<file path="src/rtl/instr_fetch_unit_if.sv">
// instr_fetch_unit_if: control/target inputs and fetch address of the fetch stage.
// INSTR_FETCH_STALL_EN adds stall_in.
interface instr_fetch_unit_if #(
    parameter int PC_WIDTH     = 16,
    parameter int TARGET_WIDTH = 8
);
    logic [TARGET_WIDTH-1:0] dst_in;
    logic                    br_ctrl;
    logic                    jmp_ctrl;
    logic                    accdata_in;
    logic [PC_WIDTH-1:0]     instr_addr;
`ifdef INSTR_FETCH_STALL_EN
    logic                    stall_in;
    modport master (output dst_in, br_ctrl, jmp_ctrl, accdata_in, stall_in, input instr_addr);
    modport slave  (input dst_in, br_ctrl, jmp_ctrl, accdata_in, stall_in, output instr_addr);
`else
    modport master (output dst_in, br_ctrl, jmp_ctrl, accdata_in, input instr_addr);
    modport slave  (input dst_in, br_ctrl, jmp_ctrl, accdata_in, output instr_addr);
`endif
endinterface

</file>
<file path="src/rtl/instr_fetch_unit.sv">
// instr_fetch_unit: PC register plus +1 incrementor; next PC is PC+1 or an in-page target.
// INSTR_FETCH_STALL_EN adds a stall input that freezes the PC.
module instr_fetch_pc_incr #(
    parameter int W = 16
) (
    input  logic [W-1:0] i_a,
    output logic [W-1:0] o_y
);
    assign o_y = i_a + 1'b1;
endmodule

module instr_fetch_pc_reg #(
    parameter int W = 16
) (
    input  logic         CLK,
    input  logic         reset_ctrl,
    input  logic         i_en,
    input  logic [W-1:0] i_d,
    output logic [W-1:0] o_q
);
    // Power-up value lets an unreset run start fetching at address 0.
    logic [W-1:0] r_q = '0;
    always_ff @(posedge CLK or posedge reset_ctrl)
        if (reset_ctrl) r_q <= '0;
        else if (i_en) r_q <= i_d;
    assign o_q = r_q;
endmodule

module instr_fetch_unit #(
    parameter int PC_WIDTH     = 16,
    parameter int TARGET_WIDTH = 8
) (
    input logic               CLK,
    input logic               reset_ctrl,
    instr_fetch_unit_if.slave bus
);
    logic [PC_WIDTH-1:0] w_pc;
    logic [PC_WIDTH-1:0] w_pc_inc;
    logic [PC_WIDTH-1:0] w_pc_br;
    logic [PC_WIDTH-1:0] w_pc_next;
    logic                w_acc_ok;
    logic                w_take;
    logic                w_en;

    instr_fetch_pc_incr #(.W(PC_WIDTH)) u_inc (.i_a(w_pc), .o_y(w_pc_inc));

    // Page comes from PC+1 so a branch sitting at xxFF lands in the next page.
    assign w_pc_br   = {w_pc_inc[PC_WIDTH-1:TARGET_WIDTH], bus.dst_in};
    assign w_acc_ok  = (bus.accdata_in === 1'b1);
    assign w_take    = (bus.br_ctrl & w_acc_ok) | bus.jmp_ctrl;
    assign w_pc_next = w_take ? w_pc_br : w_pc_inc;
`ifdef INSTR_FETCH_STALL_EN
    assign w_en = ~bus.stall_in;
`else
    assign w_en = 1'b1;
`endif

    instr_fetch_pc_reg #(.W(PC_WIDTH)) u_pc (
        .CLK       (CLK),
        .reset_ctrl(reset_ctrl),
        .i_en      (w_en),
        .i_d       (w_pc_next),
        .o_q       (w_pc)
    );

    assign bus.instr_addr = w_pc;
endmodule

</file>
<file path="src/flat_wrapper.sv">
// flat-port wrapper written by rule: the top's interface ports become plain ports
module instr_fetch_unit_flat 
#(
    parameter int PC_WIDTH     = 16,
    parameter int TARGET_WIDTH = 8
)
  (CLK, reset_ctrl, bus_dst_in, bus_br_ctrl, bus_jmp_ctrl, bus_accdata_in, bus_instr_addr);
  instr_fetch_unit_if #(.PC_WIDTH(PC_WIDTH), .TARGET_WIDTH(TARGET_WIDTH)) bus_i ();
  input logic CLK;
  input logic reset_ctrl;
  input wire logic [$bits(bus_i.dst_in)-1:0] bus_dst_in;
  input wire logic [$bits(bus_i.br_ctrl)-1:0] bus_br_ctrl;
  input wire logic [$bits(bus_i.jmp_ctrl)-1:0] bus_jmp_ctrl;
  input wire logic [$bits(bus_i.accdata_in)-1:0] bus_accdata_in;
  output wire logic [$bits(bus_i.instr_addr)-1:0] bus_instr_addr;
  assign bus_i.dst_in = bus_dst_in;
  assign bus_i.br_ctrl = bus_br_ctrl;
  assign bus_i.jmp_ctrl = bus_jmp_ctrl;
  assign bus_i.accdata_in = bus_accdata_in;
  assign bus_instr_addr = bus_i.instr_addr;
  instr_fetch_unit #(.PC_WIDTH(PC_WIDTH), .TARGET_WIDTH(TARGET_WIDTH)) u_core (.CLK(CLK), .reset_ctrl(reset_ctrl), .bus(bus_i));
endmodule
</file>
<file path="config.mk">
export PLATFORM = ihp-sg13g2
export DESIGN_NAME = instr_fetch_unit_flat
export DESIGN_NICKNAME = d
export VERILOG_FILES = /design/src/rtl/instr_fetch_unit_if.sv /design/src/rtl/instr_fetch_unit.sv /design/src/flat_wrapper.sv
export SDC_FILE = /design/constraint.sdc
export NUM_CORES = 1
export LEC_CHECK = 0
export BUFFER_PORTS_ARGS = -buffer_cell sg13g2_buf_2
export CORE_AREA = 24 24 87 90
export CTS_CLUSTER_DIAMETER = 100
export DETAILED_ROUTE_END_ITERATION = 16
export DIE_AREA = 0 0 111 114
export SLEW_MARGIN = 25
export SYNTH_ARGS = -nofsm -noshare
export SYNTH_HDL_FRONTEND = slang
export SYNTH_SLANG_ARGS = --single-unit
</file>
<file path="constraint.sdc">
create_clock -name CLK -period 1.1 [get_ports CLK]
set_clock_uncertainty 0.1 [all_clocks]
set_input_delay 0.055 -clock CLK [delete_from_list [all_inputs] [get_ports CLK]]
set_output_delay 0.055 -clock CLK [all_outputs]
set_load 0.05 [all_outputs]
</file>
# ---- Yosys cells after proc, flatten, opt, wreduce, memory -nomap -nowiden
# Cells that the tools add are included.
dict set report totals {
  ff_bits 16
  out_inout_bits 16
}
dict set report op_classes {
  addsub 1
  eq_ne 1
  muxes 1
  bitwise_logic 2
}
# operator count
set op_table {}
lappend op_table {{$add 16x1->16 const B} 1}
lappend op_table {{$mux 8} 1}
lappend op_table {{$and 1x1->1} 1}
lappend op_table {{$eqx 1x1->1 const B} 1}
lappend op_table {{$or 1x1->1} 1}

# ---- Longest topological paths before layout
# Gate-level depths: netlist (run 1).
dict set report logic_depth {
  word_depth 4
  depth_mapped 4
}

# ---- Hierarchy
# From an unflattened synthesis (run 1), not the netlist that was laid out.
dict set report hier_totals {
  hier_cells 86
  hier_area_um2 1816.2
}
# module n_inst cells_each area_per_inst_um2
set modules_own_cells {}
lappend modules_own_cells {instr_fetch_pc_reg 1 35 1181.2}
lappend modules_own_cells {instr_fetch_pc_incr 1 41 468.1}
lappend modules_own_cells {instr_fetch_unit 1 10 166.9}

# ---- Worst setup path before layout (run 1)
# Ideal clock, no wire load.
dict set report synth_timing {
  kind {register -> register}
  from {register u_core.u_pc.r_q[0], in the netlist u_core.u_pc.o_q[0]}
  to {register u_core.u_pc.r_q[15], in the netlist u_core.u_pc.o_q[15]}
  arrival_time_ps 1058
  path_slack_ps -187
  path_stages_with_launch 5
  n_path_buf 0
  period_less_slack_ps 1287
  cell_sequence {dfrbpq_1 > nand4_1 > nor4_2 > nand4_1 > xnor2_1}
}
dict set report synth_via {
  elab_chain_cells 1
}
# element line_no
set synth_lines {}
lappend synth_lines {{start: declaration} instr_fetch_unit.sv:22} ;# logic [W-1:0] r_q = '0;
lappend synth_lines {{start signal: assignment} instr_fetch_unit.sv:25} ;# else if (i_en) r_q <= i_d;
lappend synth_lines {{$add 16x1->16} instr_fetch_unit.sv:9} ;# assign o_y = i_a + 1'b1;
lappend synth_lines {{net u_core.u_inc.o_y[15]} instr_fetch_unit.sv:7} ;# output logic [W-1:0] o_y
# The timed path passes the listed nets, and every way through them passes these cells.

# ---- Final worst setup path (run 1)
dict set report layout_timing {
  from {register u_core.u_pc.r_q[6], in the netlist u_core.u_pc.o_q[6]}
  to {register u_core.u_pc.r_q[13], in the netlist u_core.u_pc.o_q[13]}
}
# Same word-level chain as after synthesis.

==> impl_metrics.json, run 1 <==
{
  "drt_iter0_markers": 29,
  "period_share": 0.9406,
  "ys_warn_count": 1,
  "cts_sinks": 16,
  "cp_data_required_time_ns": 1.06,
  "r2r_end": "u_core.u_pc.o_q[13]",
  "outcome": "complete, no violations",
  "end_kind": "register",
  "slew-limit-headroom": 0.8628,
  "rrSetupSlack_ns": 0.07,
  "drv_fanout": 0,
  "worstPathCellList": "nand4_1 -> nor4_2 -> buf_1 -> nand2_1 -> xnor2_1",
  "p_clk_frac": 0.161,
  "crit_buf_inv": 1,
  "p_per_area_nw_per_um2": 756.1,
  "r2r.worst_path.cells": 5,
  "switching_share": 0.2413,
  "cts_root_buf": "buf_2",
  "worstPathMaxFanout": 3,
  "gp_congestion": 0.5176,
  "clk_pin_slew_ns": 0.05,
  "clk_path_buf_depth": 2,
  "ctsHtreeMaxLevel": 2,
  "synthTopCellsByCount": "dfrbpq_1, nor2_1, a21oi_1, xnor2_1, xor2_1",
  "largest_reg_flops": 16,
  "start_util": 0.3550,
  "p_leak_uw": 0.1292,
  "tightest_slew_ns": 0.3441,
  "drt-total-wl_um": 2768,
  "worst_hold_path_type": "input port to register",
  "grt_antenna_before_repair": 0,
  "core.rowCount": 16,
  "switchingPower_uw": 349.3,
  "track_usage": 0.03246,
  "syn-num-nets": 83,
  "rsz0062_at_grt": "true",
  "syn-cell-area_um2": 1350,
  "peakVddDrop_mv": 2.666,
  "power_frac_comb": 0.214,
  "post-route-util": 0.5033,
  "stdcell_count": 122,
  "cts_tree": "done",
  "setup_violations": 0,
  "worst_ep_arrival_time_ns": 1.00,
  "period_minus_slack_ns": 1.035,
  "yosysTopAreaCellShare": 0.5806,
  "chipHeight_um": 114,
  "max_cap_viol_count": 0,
  "ys_ff_latch": 16,
  "area_delta_synth_final_pct": 41.80,
  "nNetsFinal": 135,
  "internal-power_uw": 1098,
  "cp_slowest_cell": "dfrbpq_2",
  "avgSynthCellArea_um2": 19.28,
  "dieWidth_um": 111,
  "routed_via_density": 5.049,
  "cp-start-kind": "register",
  "dp_slack_ns": 0.00006800,
  "synth_top_flop_cell": "dfrbpq_1",
  "critPathKind": "register to register",
  "worst_skew_pair.late_latency_ns": 0.18,
  "num_tap_cells": 0,
  "fmax_mhz": 966.5,
  "ys_seq_area_frac": 0.5806,
  "grt_first_pass_wirelength_um": 4219,
  "overflow": 0,
  "synth_area_leaders": "dfrbpq_1, xnor2_1, xor2_1",
  "core_area_um2": 3803,
  "dieArea_um2": 12650,
  "wire_per_inst_um": 22.69,
  "netlist_instances": 70,
  "firstDrtPassIters": 4,
  "dpl.hpwl_um": 2215,
  "crit_start": "u_core.u_pc.o_q[6]",
  "grt_max_degree": 9,
  "cts_buffers": 5,
  "crit_end": "u_core.u_pc.o_q[13]",
  "max_stage_delay_ns": 0.20,
  "timing.rr.start": "u_core.u_pc.o_q[6]",
  "port_buffers": 28,
  "synth_largest_area_cell": "dfrbpq_1",
  "pwr-share-seq": 0.625,
  "detail-route-antenna-nets": 0,
  "dp_cells": 105,
  "grt_pass1_vias": 657,
  "synth.most_common_cell": "dfrbpq_1",
  "hold_viol": 0,
  "path_depth": 5,
  "n_fill_cell": 230,
  "drc": 0,
  "setup_slack_ns": 0.06533,
  "ioPinCount": 29,
  "ys_types": 15,
  "vias": 616,
  "path_delay_family": "simple AND/OR/NAND/NOR gates",
  "maxSlewViolCount": 0,
  "antenna_cells": 0,
  "layout-drive-gt1-share": 0.4016
}
==> worst min path at each step <==
stage | from | to | slack [ns] | cells past startpoint
2_1_floorplan | bus_dst_in[1] | u_core.u_pc.o_q[1] | 0.07 | 2
3_3_place_gp | bus_dst_in[2] | u_core.u_pc.o_q[2] | 0.13 | 3
3_5_place_dp | bus_dst_in[3] | u_core.u_pc.o_q[3] | 0.13 | 3
4_1_cts | bus_jmp_ctrl | u_core.u_pc.o_q[3] | 0.08 | 4
5_1_grt | bus_jmp_ctrl | u_core.u_pc.o_q[2] | 0.09 | 3
6_report | bus_jmp_ctrl | u_core.u_pc.o_q[3] | 0.08 | 4
==> worst min-delay path, stage by stage <==
cell     delay (ns)
buf_2          0.05
a21oi_1        0.11
nor2_1         0.08
a21oi_1        0.03
==> per-layer routing <==
metal | track usage | wire length, µm | vias to the layer above
Metal5 | 0 | 0 | -
Metal2 | 0.07752 | 1450 | 263
Metal3 | 0.05513 | 1315 | 2
Metal1 | - | - | 351
Metal4 | 0 | 2 | 0
==> cell usage in the layout, fill, tap and decap left out <==
cell           count
a21oi_1            8
and4_2             1
buf_1             10
buf_2             33
buf_8              1
dfrbpq_1           5
dfrbpq_2          11
dlygate4sd3_1      9
inv_1              5
mux2_1             1
nand2_1            3
nand3_1            4
nand4_1            4
nor2_1             9
nor3_2             1
nor4_2             1
or2_2              1
xnor2_1            8
xor2_1             7
==> per-stage QoR <==
stage	area [µm²]	hold slack [ns]	TNS (ns)	total power [µW]
2_1_floorplan	1370	0.06915	-0.02789	1104
3_3_place_gp	1691	0.1331	0	1204
3_5_place_dp	1691	0.1339	0	1209
4_1_cts	1905	0.07834	0	1459
5_1_grt	1914	0.09456	-0.01213	1510
6_report	1914	0.08084	0	1447
==> power by group through the flow <==
stage | clock network [µW] | registers, µW | logic (µW)
finish | 232 | 905 | 310
global route | 262 | 911 | 337
CTS | 239 | 906 | 313
detailed placement | 0 | 917 | 292
global placement | 0 | 914 | 290
floorplan | 0 | 1030 | 76.8
==> cell families (layout without fill, tap and decap cells) <==
logic type / count (synthesis) / count (layout) / share of synthesized area
xor gates and xnor gates: 15 / 15 / 0.1613
and+or+nand+nor: 24 / 24 / 0.1653
DFF: 16 / 16 / 0.5806
AOI/OAI and AO/OA: 8 / 8 / 0.05376
buffers and inverters: 6 / 58 / 0.02554
muxes: 1 / 1 / 0.01344
==> layout make-up <==
class / count / area [µm²] / share of cell area
inverters: 5 / 27.22 / 0.01422
repair buffers: 46 / 482.6 / 0.2521
flip-flops and latches: 16 / 803.8 / 0.4199
clock buffers: 7 / 59.88 / 0.03128
multi-input cells: 48 / 540.7 / 0.2825
==> timing repair <==
item,4_1_cts,5_1_grt
endpoints found under the setup margin,1,5
setup buffers,1,0
hold buffers,9,0
endpoints found under the hold margin,9,0
pin swaps,1,3
gates resized for setup,0,2
No activity file was read; power rests on OpenSTA's default activity.
==> inputs of run 2 (changes only) <==
--- a/config.mk
+++ b/config.mk
@@ -5,6 +5,7 @@
 export SDC_FILE = /design/constraint.sdc
 export NUM_CORES = 1
 export LEC_CHECK = 0
+export ABC_AREA = 1
 export BUFFER_PORTS_ARGS = -buffer_cell sg13g2_buf_2
 export CORE_AREA = 24 24 87 90
 export CTS_CLUSTER_DIAMETER = 100
==> run 2 against run 1 <==
The run now ends with negative setup slack unresolved. Synthesized cell count rose by 17%. Non-clock buffer count grew 17. Synthesized area grew 0.81%. Total power shrank 8.3%. Wire length up 13%. Hold slack worse by 0.0039 ns. Largest cell class unchanged. Highest routed layer unchanged.
==> impl_metrics.json, run 2 <==
{
  "outcome": "finished with violations",
  "nNetsFinal": 164,
  "grt_max_degree": 9,
  "port_buffers": 28,
  "wire_per_inst_um": 20.50,
  "drc": 0,
  "n_fill_cell": 225,
  "final_cell_mix": "buf_2, buf_1, inv_1, dfrbpq_1, dlygate4sd3_1",
  "tightest_slew_ns": 0.2309,
  "gp_congestion": 0.5153,
  "drt-metal2-wl_um": 1834,
  "r2r.worst_path.cells": 9,
  "ys_ff_latch": 16,
  "synth.most_common_cell": "dfrbpq_1",
  "crit_buf_inv": 1,
  "dr_wl_metal3_um": 1241,
  "timing.rr.start": "u_core.u_pc.o_q[1]",
  "placedInstanceArea_um2": 1738,
  "num_tap_cells": 0,
  "drt_iter0_markers": 42,
  "slew-limit-headroom": 0.9079,
  "cp-start-kind": "register",
  "netlist_instances": 82,
  "hold_viol": 0,
  "antenna_cells": 0,
  "area_delta_synth_final_pct": 50.13,
  "worstHoldEndpoint": "u_core.u_pc.o_q[5]",
  "post-route-util": 0.5372,
  "routed_via_density": 4.829,
  "grt_first_pass_wirelength_um": 4737,
  "peakVddDrop_mv": 5.137,
  "setup_slack_ns": -0.2488,
  "max_stage_delay_ns": 0.20,
  "ys_seq_area_frac": 0.5760,
  "firstDrtPassIters": 4,
  "dpl.hpwl_um": 2331,
  "synthTopCellsByCount": "dfrbpq_1, inv_1, nand2_1, nor2_1, nand3_1",
  "maxSlewViolCount": 0,
  "synth_area_leaders": "dfrbpq_1, inv_1, nand3_1",
  "max_cap_viol_count": 0,
  "end_kind": "register",
  "layout-drive-gt1-share": 0.3553,
  "p_total_uw": 1327,
  "worst_hold_path_type": "input port to register",
  "dieWidth_um": 111,
  "drt-total-wl_um": 3116,
  "r2r_end": "u_core.u_pc.o_q[15]",
  "path_depth": 9,
  "critPathKind": "register to register",
  "dieArea_um2": 12650,
  "ys_warn_count": 1,
  "period_share": 1.226,
  "period_minus_slack_ns": 1.349,
  "holdPathStages": 5,
  "avgSynthCellArea_um2": 16.60,
  "chipHeight_um": 114,
  "grt_pass1_vias": 754,
  "syn-cell-area_um2": 1361,
  "cts_root_buf": "buf_2",
  "start_util": 0.3578,
  "rsz0062_at_grt": "true",
  "worstPathMaxFanout": 3,
  "drv_fanout": 0,
  "hold_start": "bus_jmp_ctrl",
  "multi_input_area_um2": 508.0,
  "cts_sinks": 16,
  "rrSetupSlack_ns": -0.25,
  "cts_tree": "done",
  "cp_data_required_time_ns": 1.07,
  "holdWs_ns": 0.07689,
  "vias": 734,
  "metal4_wirelength_um": 40,
  "clk_pin_slew_ns": 0.06,
  "core_area_um2": 3803,
  "syn-num-nets": 95,
  "largest_reg_flops": 16,
  "grt_antenna_before_repair": 0,
  "cp_common_cell": "nor3_2",
  "detail-route-antenna-nets": 0,
  "fmax_mhz": 741.4,
  "clk_path_buf_depth": 2,
  "synth_largest_area_cell": "dfrbpq_1",
  "track_usage": 0.03574,
  "p_leak_uw": 0.1218,
  "ioPinCount": 29,
  "worst_ep_arrival_time_ns": 1.32,
  "ys_types": 17,
  "final_common_cell": "buf_2",
  "ctsHtreeMaxLevel": 2,
  "routed.top_layer": "Metal4",
  "register_area_um2": 791.1,
  "path_delay_family": "simple AND/OR/NAND/NOR gates",
  "core.rowCount": 16,
  "worst_skew_pair.late_latency_ns": 0.19,
  "cts_buffers": 5,
  "setup_violations": 9,
  "synth_top_flop_cell": "dfrbpq_1",
  "cp_slowest_cell": "dfrbpq_2",
  "violations": "negative setup slack",
  "p_per_area_nw_per_um2": 649.7,
  "yosysTopAreaCellShare": 0.5760,
  "final_area_um2": 2043,
  "worstPathCellList": "nand2_2 -> nor3_2 -> nand4_1 -> nor3_2 -> nand4_1 -> buf_2 -> nor3_2 -> nand3_1 -> nand2_1",
  "overflow": 0
}
run 2: changes by cell type after synthesis, sizes merged, moves of 4 or more:
| cell | change |
|---|---|
| a21oi | -4 |
| inv | +10 |
| nand2 | +6 |
| o21ai | +5 |
| xnor2 | -4 |
| xor2 | -5 |
run 2: per-stage QoR:
stage / TNS (ns) / instances / setup WS (ns)
after detailed placement: -0.7786 / 126 / -0.2066
after global placement: -0.4208 / 126 / -0.1272
final: -1.349 / 152 / -0.2488
after CTS: -0.8252 / 144 / -0.1982
after floorplan: -1.599 / 82 / -0.3825
after global routing: -2.400 / 152 / -0.3808
run 2: final cells by class:
cell class                      count  share of cell area
Inverter                           15             0.04263
Sequential cell                    16              0.3872
Multi-Input combinational cell     50              0.2487
Timing Repair Buffer               63              0.2886
Clock buffer                        8             0.03286
run 2: cells by family (layout without fill, tap and decap cells):
group                  count (synthesis)  count (layout)  synth area share
AO/OA/AOI/OAI                         10              10           0.06933
XOR/XNOR                               6               6           0.06400
buffers and inverters                 16              86           0.06533
flip-flops                            16              16            0.5760
AND/OR/NAND/NOR                       34              34            0.2253
run 2: worst min-delay path, cell delays in order:
cell	delay (ns)
buf_2	0.05
a21oi_1	0.05
inv_1	0.06
nand2_1	0.06
o21ai_1	0.04
run 2: power by group:
part           switching (µW)  internal [µW]  total (µW)
combinational             134           88.8         223
clock                     141            120         261
sequential               15.3            828         843
total                     290           1040        1330
run 2: worst max path at each step:
stage	startpoint	endpoint	slack [ns]
2_1_floorplan	u_core.u_pc.o_q[1]	u_core.u_pc.o_q[15]	-0.38
3_3_place_gp	u_core.u_pc.o_q[2]	u_core.u_pc.o_q[15]	-0.13
3_5_place_dp	u_core.u_pc.o_q[2]	u_core.u_pc.o_q[15]	-0.21
4_1_cts	u_core.u_pc.o_q[1]	u_core.u_pc.o_q[15]	-0.20
5_1_grt	u_core.u_pc.o_q[1]	u_core.u_pc.o_q[15]	-0.38
6_report	u_core.u_pc.o_q[1]	u_core.u_pc.o_q[15]	-0.25
run 2: per-layer routing:
layer   vias to the layer above  GRT usage
Metal1                      413          -
Metal5                        -          0
Metal2                      311    0.09449
Metal4                        0          0
Metal3                       10    0.05399
run 2: what timing repair did:
action | CTS | global route
setup buffers | 2 | 9
pin swaps | 2 | 3
endpoints found under the setup margin | 6 | 10
hold buffers | 8 | 0
gates resized for setup | 2 | 10
endpoints found under the hold margin | 8 | 0
